--- config.mk ---
export PLATFORM = asap7
export DESIGN_NAME = mux4_arbiter
export DESIGN_NICKNAME = d
export VERILOG_FILES = /design/src/rtl/mux4_arbiter.sv
export SDC_FILE = /design/constraint.sdc
export NUM_CORES = 1
export LEC_CHECK = 0
export ABC_AREA = 1
export BUFFER_PORTS_ARGS = -buffer_cell BUFx4_ASAP7_75t_R
export CORE_MARGIN = 1
export CORE_UTILIZATION = 40
export CORNER = TC
export CTS_CLUSTER_DIAMETER = 8
export DETAILED_ROUTE_END_ITERATION = 8
export GPL_TIMING_DRIVEN = 0
export PLACE_DENSITY_LB_ADDON = 0.25
export SKIP_CTS_REPAIR_TIMING = 1
export SLEW_MARGIN = 20
export SYNTH_ARGS = -nofsm -noshare
export SYNTH_HDL_FRONTEND = slang
export SYNTH_SLANG_ARGS = --single-unit
--- constraint.sdc ---
# times in ps, capacitances in fF
create_clock -name clk -period 540 [get_ports clk]
set_input_delay 54 -clock clk [delete_from_list [all_inputs] [get_ports clk]]
set_output_delay 54 -clock clk [all_outputs]
set_load 2 [all_outputs]
--- src/rtl/mux4_arbiter.sv ---
// mux4_arbiter: 4-way round-robin arbiter driving a 4:1 mux selector.
// Optional hold-time preemption is compiled in with `define ARB_TIMEOUT_EN.
module mux4_arbiter #(
    parameter int unsigned TIMEOUT = 8
) (
    input  logic       clk,
    input  logic       rst_n,
    input  logic [3:0] req,
    input  logic       done,
    output logic [3:0] gnt,
    output logic [1:0] sel,
    output logic       busy,
    output logic       expired
);

    typedef enum logic {
        IDLE,
        GRANT
    } state_e;

    state_e     state_q;
    logic [1:0] ptr_q;
    logic [3:0] gnt_q;
    logic [1:0] sel_q;

    logic [1:0] pick_d;
    logic       found_d;
    logic       release_d;

`ifdef ARB_TIMEOUT_EN
    localparam logic [7:0] HOLD_LAST = 8'(TIMEOUT - 1);

    logic [7:0] cnt_q;
    logic       expired_q;
    logic       expire_d;
`endif

    // Pick first requester at or after ptr; lowest offset wins.
    always_comb begin
        logic [1:0] idx;
        pick_d  = '0;
        found_d = 1'b0;
        idx     = '0;
        for (int k = 3; k >= 0; k--) begin
            idx = ptr_q + 2'(k);
            if (req[idx]) begin
                pick_d  = idx;
                found_d = 1'b1;
            end
        end
    end

    // Owner gives up the grant by done or by dropping its request.
    assign release_d = done | ~req[sel_q];

`ifdef ARB_TIMEOUT_EN
    assign expire_d = (cnt_q == HOLD_LAST);
`endif

    // Arbitration FSM with registered grant, selector and pulse.
    always_ff @(posedge clk or negedge rst_n) begin
        if (!rst_n) begin
            state_q   <= IDLE;
            ptr_q     <= '0;
            gnt_q     <= '0;
            sel_q     <= '0;
`ifdef ARB_TIMEOUT_EN
            cnt_q     <= '0;
            expired_q <= 1'b0;
`endif
        end else begin
`ifdef ARB_TIMEOUT_EN
            expired_q <= 1'b0;
`endif
            unique case (state_q)
                IDLE: begin
                    if (found_d) begin
                        state_q <= GRANT;
                        gnt_q   <= 4'b0001 << pick_d;
                        sel_q   <= pick_d;
`ifdef ARB_TIMEOUT_EN
                        cnt_q   <= '0;
`endif
                    end
                end
                GRANT: begin
                    if (release_d) begin
                        state_q <= IDLE;
                        gnt_q   <= '0;
                        ptr_q   <= sel_q + 2'd1;
`ifdef ARB_TIMEOUT_EN
                    end else if (expire_d) begin
                        state_q   <= IDLE;
                        gnt_q     <= '0;
                        ptr_q     <= sel_q + 2'd1;
                        expired_q <= 1'b1;
                    end else begin
                        cnt_q <= cnt_q + 8'd1;
`endif
                    end
                end
            endcase
        end
    end

    assign gnt  = gnt_q;
    assign sel  = sel_q;
    assign busy = |gnt_q;

`ifdef ARB_TIMEOUT_EN
    assign expired = expired_q;
`else
    assign expired = 1'b0;
`endif

endmodule

==> out/metrics.cfg, run 1 <==
[outcome]
outcome = finished clean

[critical_path]
cp_slowest_stage_delay_ps = 69
cp-start-kind = register
crit_arrival_ps = 307
cp_common_cell = OAI21x1
critical_path_buf_inv_count = 2
cp_data_required_time_ps = 561
cp_top_family = compound AO/OA/AOI/OAI gates
cpMaxStageDelayCell = DFFASRHQNx1
path_cells = INVx1 -> NAND2x1 -> AOI21x1 -> NOR2x1 -> OAI21x1 -> NAND2x1 -> INVx2 -> OAI21x1 -> OAI21x1
cp_max_fo = 6
path_class = reg -> reg
end_kind = register

[timing]
finalSetupTns_ps = 0
fin_hold_ws_ps = 12.8
hold_viol_final = 0
rsz0062_at_grt = false
worstMarginPinSlew_ps = 63.1
skew_ps = 2.10
fmax_mhz = 3500
setup_viol = 0
period_share_pct = 53.0
slew_headroom_pct = 80.3
final_max_slew_viol_count = 0
min_period_ps = 286

[finish]
final_nets = 138
diodes = 0
final_common_cell = NAND2x1
layout_common_cells = 20 x NAND2x1, 17 x INVx1, 13 x BUFx4
syn_to_final_growth_pct = 26.0
drive_gt1_share_pct = 28.5

[min_path]
hold_path_class = in -> async

[clocking]
cts.sink_count = 9
clk_latency_ps = 38
clk_pin_slew_ps = 17
tritoncts = done
h-tree-depth = 1
cts.path.max_buffers = 2
cts_buffers = 3
cts_root_buf = BUFx2

[floorplanning]
core_region_area_um2 = 29.5
die_area_um2 = 56.1
start_util_pct = 40.9
rows = 20
ios = 15
chipHeight_um = 7.49
die_x_um = 7.49

[power]
vdd_ir_drop_max_v = 0.00466
p_leak_nw = 10.2
p_sw_mw = 0.105
seqPwrFrac_pct = 18.6
pwr-share-comb_pct = 74.8
power_frac_clock_pct = 6.6
p_per_area_nw_per_um2 = 13800
sw_frac_of_total_pct = 50.3
intPower_mw = 0.104

[logic_synthesis]
synth_area_leaders = DFFASRHQNx1 28%, NAND2x1 15%, OAI21x1 12%
synthXorXnorAreaFrac_pct = 4.12
ys_types = 24
yosysWarningCount = 1
synth_area_leader_cell = DFFASRHQNx1
syn_area_um2 = 12.0
synth_top_area_share_pct = 28.3
syn_avg_cell_area_um2 = 0.115
synth_compound_area_share_pct = 23.4
seq_area_frac_synth_pct = 28.3
synth_comb_area_leader = simple AND/OR/NAND/NOR gates
ys_ff_latch = 9
synth-simple-area-share_pct = 33.3
netlist_instances = 105
synth-adder-area-share_pct = 0

[detailed_routing]
wire_per_inst_um = 1.11
drtAntennaViolNets = 0
routed_via_density = 5.16
dr.pass1.iters = 2
routed_wl_um = 189
drt-initial-drc-count = 27
drc = 0
vias = 878

[grt]
gr-total-overflow = 0
grt_max_degree = 11
grt_util_all_layers_pct = 4.69
grt_pass1_vias = 866
grt_pass1_wl_um = 349

[placement]
place.gp.congestion = 0.511
io_buffers = 13
hpwl_um = 168

[run]
cap_violations = 0

==> worst register-to-register path, stage by stage (launching register included) <==
cell         delay (ps)
DFFASRHQNx1          69
INVx1                41
NAND2x1              31
AOI21x1              24
NOR2x1               18
OAI21x1              21
NAND2x1              18
INVx2                11
OAI21x1              18
OAI21x1              18
==> sequential cells by signal (all words and copies together) (netlist names) <==
signal and cells:
gnt 4, sel 2, ptr_q 2, state_q 1
==> kinds of logic after synthesis <==
family / count (synthesis)
flip-flops: 9
other: 2
XOR/XNOR: 3
AND/OR/NAND/NOR: 44
AO/OA/AOI/OAI: 25
buffers and inverters: 22
==> final cells by class <==
| type | instances | area, µm² |
|---|---|---|
| Tie cell | 10 | 0.437 |
| Tap cell | 40 | 1.17 |
| Inverter | 19 | 0.860 |
| Fill cell | 173 | 14.3 |
| Clock buffer | 4 | 0.292 |
| Sequential cell | 9 | 3.41 |
| Timing Repair Buffer | 13 | 1.33 |
| Buffer | 3 | 0.365 |
| Multi-Input combinational cell | 72 | 7.32 |
==> per-stage QoR <==
| step | total power [mW] | setup WS [ps] | util, % | instances | cell area (µm²) |
|---|---|---|---|---|---|
| global placement | 0.195 | 248 | 50.5 | 166 | 14.9 |
| global route | 0.220 | 245 | 51.5 | 170 | 15.2 |
| detailed placement | 0.197 | 250 | 50.5 | 166 | 14.9 |
| finish | 0.209 | 254 | 51.5 | 170 | 15.2 |
| floorplan | 0.174 | 270 | - | 113 | 12.4 |
| CTS | 0.211 | 255 | 51.5 | 170 | 15.2 |
==> cells in the mapped netlist <==
master       number
OR2x2             4
AOI21x1           5
OA211x2           1
NOR2x1           11
OR4x1             1
TIELOx1           1
NAND3x1           2
TIEHIx1           1
AO21x1            3
OR3x1             1
INVx1            17
AND2x2            5
OAI22x1           1
OA21x2            2
XOR2x2            1
XOR2x1            1
XNOR2x2           1
BUFx6f            2
BUFx2             1
AO21x2            1
INVx2             2
DFFASRHQNx1       9
OAI21x1          12
NAND2x1          20
==> layer usage <==
metal | wire length, µm | track usage [%] | vias up
M1 | - | - | 360
M2 | 73 | 9.82 | 464
M3 | 97 | 9.74 | 41
M4 | 13 | 2.25 | 13
M5 | 5 | 0.963 | 0
M6 | 0 | 0 | 0
M7 | 0 | 0 | -
==> final timing paths <==
kind                                           start            endpoint  slack [ps]  depth (start not counted)
max in group asynchronous                      rst_n  gnt[3]$_DFFE_PN0P_         512                          1
min in group clk                  sel[0]$_DFFE_PN0P_  sel[0]$_DFFE_PN0P_          67                          1
worst min register to register    sel[0]$_DFFE_PN0P_  sel[0]$_DFFE_PN0P_          67                          1
worst max register to register  ptr_q[0]$_DFFE_PN0P_  gnt[1]$_DFFE_PN0P_         254                          9
worst min-delay path                           rst_n  gnt[0]$_DFFE_PN0P_          13                          1
worst max-delay path            ptr_q[0]$_DFFE_PN0P_  gnt[1]$_DFFE_PN0P_         254                          9
==> power groups by stage <==
| stage | clock, mW | sequential, mW | combinational (mW) |
|---|---|---|---|
| 2_1_floorplan | 0 | 0.0384 | 0.135 |
| 3_3_place_gp | 0 | 0.0393 | 0.156 |
| 3_5_place_dp | 0 | 0.0395 | 0.157 |
| 4_1_cts | 0.0142 | 0.0390 | 0.158 |
| 5_1_grt | 0.0151 | 0.0396 | 0.165 |
| 6_report | 0.0138 | 0.0389 | 0.156 |
Power figures use the tool's default switching activity.
==> run 2: changes to the inputs <==
ABC_AREA = 0   (was 1)
clock period = 253 ps   (was 540 ps; I/O delays follow)
==> run 2 against run 1 <==
Compared with the run above: global-route usage up 0.30 points; synthesized cell count down 41%; power up 38%; critical path type unchanged; critical endpoint is now gnt[3]$_DFFE_PN0P_.
==> out/metrics.cfg, run 2 <==
[grt]
grt_pass1_wl_um = 266
grt_max_degree = 11
grt_pass1_vias = 651
gr-total-overflow = 0
grt_util_all_layers_pct = 4.99

[critical_path]
cp-start-kind = register
critPathCapture = gnt[3]$_DFFE_PN0P_
ff2ff_setup_slack_ps = 26
crit_arrival_ps = 260
crit_start = sel[1]$_DFFE_PN0P_
end_kind = register
cp_max_fo = 5
cp_data_required_time_ps = 285
rr_worst_depth = 4
r2r_end = gnt[3]$_DFFE_PN0P_
reg2reg_from = sel[1]$_DFFE_PN0P_
path_class = reg -> reg

[logic_synthesis]
synthXorXnorAreaFrac_pct = 1.86
synth-adder-area-share_pct = 0
synth_comb_area_leader = compound AO/OA/AOI/OAI gates
ys_ff_latch = 9
netlist_instances = 62
seq_area_frac_synth_pct = 39.6
synth.most_common_cell = INVx1
syn_area_um2 = 8.62
yosys-top-cells-count = 12 x INVx1, 9 x DFFASRHQNx1, 6 x AO32x1
ys_types = 26
synth_top_area_share_pct = 39.6
synth-simple-area-share_pct = 13.4
syn_avg_cell_area_um2 = 0.139
ys.flop_type = DFFASRHQNx1
yosysWarningCount = 1
synth_compound_area_share_pct = 34.2
async_reset_ff_share_pct = 100
synth_area_leader_cell = DFFASRHQNx1
synth_area_leaders = DFFASRHQNx1 40%, AO32x1 8.1%, INVx1 6.1%

[detailed_routing]
drt-initial-drc-count = 20
routed_via_density = 5.48
drtAntennaViolNets = 0
drc = 0
routed_wl_um = 166
vias = 669
wire_per_inst_um = 1.36
dr.pass1.iters = 2

[floorplanning]
die_x_um = 6.64
ios = 15
core_region_area_um2 = 19.8
start_util_pct = 43.5
chipHeight_um = 6.64
rows = 16
die_area_um2 = 44.1

[timing]
rsz0062_at_grt = false
fin_hold_ws_ps = 12.8
skew_ps = 2.64
final_max_slew_viol_count = 0
period_share_pct = 89.9
slew_headroom_pct = 79.5
setup_viol = 0
worstMarginPinSlew_ps = 65.7
fmax_mhz = 4400
finalSetupTns_ps = 0
hold_viol_final = 0
min_period_ps = 227

[finish]
fin_area_um2 = 11.7
final_nets = 98
fillers = 120
final_common_cell = BUFx4
syn_to_final_growth_pct = 36.2
drive_gt1_share_pct = 40.0
post-route-util_pct = 59.2
largest_register_ffs = 4
diodes = 0
layout_common_cells = 13 x BUFx4, 12 x INVx1, 9 x DFFASRHQNx1, 9 x TIEHIx1, 8 x BUFx2

[run]
cap_violations = 0

[power]
vdd_ir_drop_max_v = 0.00633
p_leak_nw = 7.55
p_per_area_nw_per_um2 = 24600
p_total_mw = 0.289

[clocking]
h-tree-depth = 1
cts_root_buf = BUFx2
cts.path.max_buffers = 2
cts.sink_count = 9
tritoncts = done
cts_buffers = 3
clk_pin_slew_ps = 18
clk_latency_ps = 39

[placement]
place.gp.congestion = 0.472
io_buffers = 13
dpl_cell_area_um2 = 11.2
hpwl_um = 134

[min_path]
hold_path_class = in -> async

[outcome]
outcome = finished clean

## run 2: worst min path at each step
stage,startpoint,end,slack (ps),depth (start not counted)
3_5_place_dp,rst_n,gnt[2]$_DFFE_PN0P_,28,1
4_1_cts,rst_n,gnt[2]$_DFFE_PN0P_,-17,1
2_1_floorplan,rst_n,gnt[0]$_DFFE_PN0P_,4,0
5_1_grt,rst_n,gnt[3]$_DFFE_PN0P_,12,3
6_report,rst_n,gnt[1]$_DFFE_PN0P_,13,3
3_3_place_gp,rst_n,gnt[2]$_DFFE_PN0P_,28,1
## run 2: final cells by class
cell class	count	area, µm²	area share, %
multi-input cells	35	4.26	36.3
plain buffers	2	0.160	1.37
inverters	14	0.700	5.96
repair buffers	16	1.55	13.2
flip-flops and latches	9	3.41	29.1
well taps	32	0.933	7.95
tie cells	10	0.437	3.73
clock buffers	4	0.292	2.48
## run 2: kinds of logic (layout without fill, tap and decap cells)
family | count (synthesis) | count (layout)
AOI/OAI and AO/OA | 22 | 22
buffers and inverters | 16 | 36
and+or+nand+nor | 12 | 12
DFF | 9 | 9
other | 2 | 10
xor gates and xnor gates | 1 | 1
## run 2: where the power goes
part           switching [mW]  internal (mW)  leakage (nW)
Clock                  0.0143         0.0160         0.273
Combinational          0.0779         0.0892          5.77
Sequential             0.0231         0.0684          1.51
Total                   0.115          0.174          7.55
## run 2: worst max-delay path, stage by stage, from the launching register on
cell	delay, ps
DFFASRHQNx1	84
AND2x2	35
AO211x2	29
AO32x1	38
AO32x1	34
## run 2: layer usage
metal	global-route usage [%]	routed length, µm
M7	0	0
M6	0	0
M5	2.61	7
M4	2.35	13
M3	9.96	87
M2	9.66	58
## run 2: metrics by stage
step,setup slack [ps],instances
3_3_place_gp,29.7,115
5_1_grt,21.3,122
4_1_cts,25.3,119
6_report,25.5,122
2_1_floorplan,39.6,70
3_5_place_dp,27.9,115
==> run 3: changes to the inputs <==
CELL_PAD_IN_SITES_DETAIL_PLACEMENT = 0   (was default)
CELL_PAD_IN_SITES_GLOBAL_PLACEMENT = 1   (was default)
CORE_UTILIZATION = 37   (was 40)
==> run 3 against run 2 <==
Compared with the run above: largest cell class unchanged; largest power group unchanged; first-iteration DRC count increased by 5.0%; power down 0.16%; clock power barely moved; cell count increased by 0.82%; via count fell by 1.3%.
==> out/metrics.cfg, run 3 (same netlist as run 2, synthesis figures left out) <==
[min_path]
hold_path_class = in -> async

[detailed_routing]
m4_length_um = 15
routed_via_density = 5.37
drt-initial-drc-count = 21
dr.pass1.iters = 3
drtAntennaViolNets = 0
wire_per_inst_um = 1.33
drt-m2-wl_um = 59
wl_m3_um = 79
drc = 0
routed_wl_um = 163
vias = 660

[placement]
hpwl_um = 137
io_buffers = 13
place.gp.congestion = 0.467

[critical_path]
crit_start = sel[1]$_DFFE_PN0P_
cp_max_fo = 5
path_class = reg -> reg
crit_arrival_ps = 263
end_kind = register
rr_worst_depth = 4
path_cells = AND2x2 -> AO211x2 -> AO32x1 -> AO32x1
ff2ff_setup_slack_ps = 22
reg2reg_from = sel[1]$_DFFE_PN0P_
critPathCapture = gnt[3]$_DFFE_PN0P_
cp_slowest_stage_delay_ps = 85
cp-start-kind = register
cpMaxStageDelayCell = DFFASRHQNx1
r2r_end = gnt[3]$_DFFE_PN0P_
cp_common_cell = AO32x1
cp_data_required_time_ps = 285

[floorplanning]
die_x_um = 6.83
chipHeight_um = 6.83
ios = 15
start_util_pct = 39.5
die_area_um2 = 46.6
core_region_area_um2 = 21.8
rows = 17

[timing]
period_share_pct = 91.2
finalSetupTns_ps = 0
fmax_mhz = 4330
skew_ps = 2.12
hold_viol_final = 0
setup_viol = 0
slew_headroom_pct = 79.0
final_max_slew_viol_count = 0
rsz0062_at_grt = false
worstMarginPinSlew_ps = 67.3
min_period_ps = 231

[finish]
final_common_cell = BUFx4
final_nets = 97
drive_gt1_share_pct = 39.3
layout_common_cells = 13 x BUFx4, 12 x INVx1, 9 x DFFASRHQNx1, 9 x TIEHIx1, 7 x BUFx2
diodes = 0
syn_to_final_growth_pct = 36.0
largest_register_ffs = 4
fillers = 139

[clocking]
clk_pin_slew_ps = 18
h-tree-depth = 1
cts.path.max_buffers = 2
clk_latency_ps = 38
cts_buffers = 3
tritoncts = done
cts_root_buf = BUFx2
cts.sink_count = 9

[run]
cap_violations = 0

[power]
vdd_ir_drop_max_v = 0.00659
p_total_mw = 0.288
p_per_area_nw_per_um2 = 24600
p_leak_nw = 7.48

[grt]
grt_pass1_wl_um = 281
grt_util_all_layers_pct = 5.04
grt_max_degree = 11
gr-total-overflow = 0
grt_pass1_vias = 648

[outcome]
outcome = finished clean

[run 3: cell count changes in the layout (fill, tap and decap cells not counted), sizes merged]
cell and delta:
BUF -1
[run 3: routing by layer]
metal | part of all wire (%) | up-vias | track usage, %
M1 | - | 261 | -
M2 | 36 | 354 | 10.1
M3 | 48 | 37 | 9.96
M4 | 9.2 | 8 | 2.00
M5 | 4.9 | 0 | 2.83
M6 | 0 | 0 | 0
M7 | 0 | - | 0
[run 3: report_power, final]
group	total (mW)	internal (mW)	switching [mW]	leakage (nW)
clock	0.0302	0.0160	0.0143	0.273
sequential	0.0912	0.0683	0.0229	1.51
combinational	0.167	0.0890	0.0779	5.70
[run 3: worst min path at each step]
stage                               to  slack (ps)  cells after the start
finish              sel[1]$_DFFE_PN0P_          19                      3
global route        sel[1]$_DFFE_PN0P_          18                      3
CTS                 sel[1]$_DFFE_PN0P_         -16                      1
detailed placement  sel[1]$_DFFE_PN0P_          28                      1
global placement    sel[1]$_DFFE_PN0P_          28                      1
floorplan           gnt[0]$_DFFE_PN0P_           4                      0
[run 3: per-stage QoR]
stage	cells	hold slack [ps]	setup WS, ps	util (%)	cell area (µm²)
floorplan	70	4.14	39.6	-	8.97
global route	123	17.5	19.4	53.7	11.7
global placement	117	27.6	27.7	51.7	11.3
detailed placement	117	27.8	26.5	51.7	11.3
CTS	121	-16.3	24.0	53.1	11.6
finish	123	19.0	22.1	53.7	11.7
[run 3: final cells by class]
type                    instances  area (µm²)  share of cell area, %
multi-input cells              35        4.26                   36.3
well taps                      34       0.991                   8.46
plain buffers                   2       0.160                   1.37
repair buffers                 15        1.47                   12.6
inverters                      14       0.700                   5.97
flip-flops and latches          9        3.41                   29.1
clock buffers                   4       0.292                   2.49
tie cells                      10       0.437                   3.73
[run 3: critical path, delay by kind of cell, from the launching register on]
kind	cells	cell delay, ps
DFF	1	85
and+or+nand+nor	1	36
AOI/OAI and AO/OA	3	102
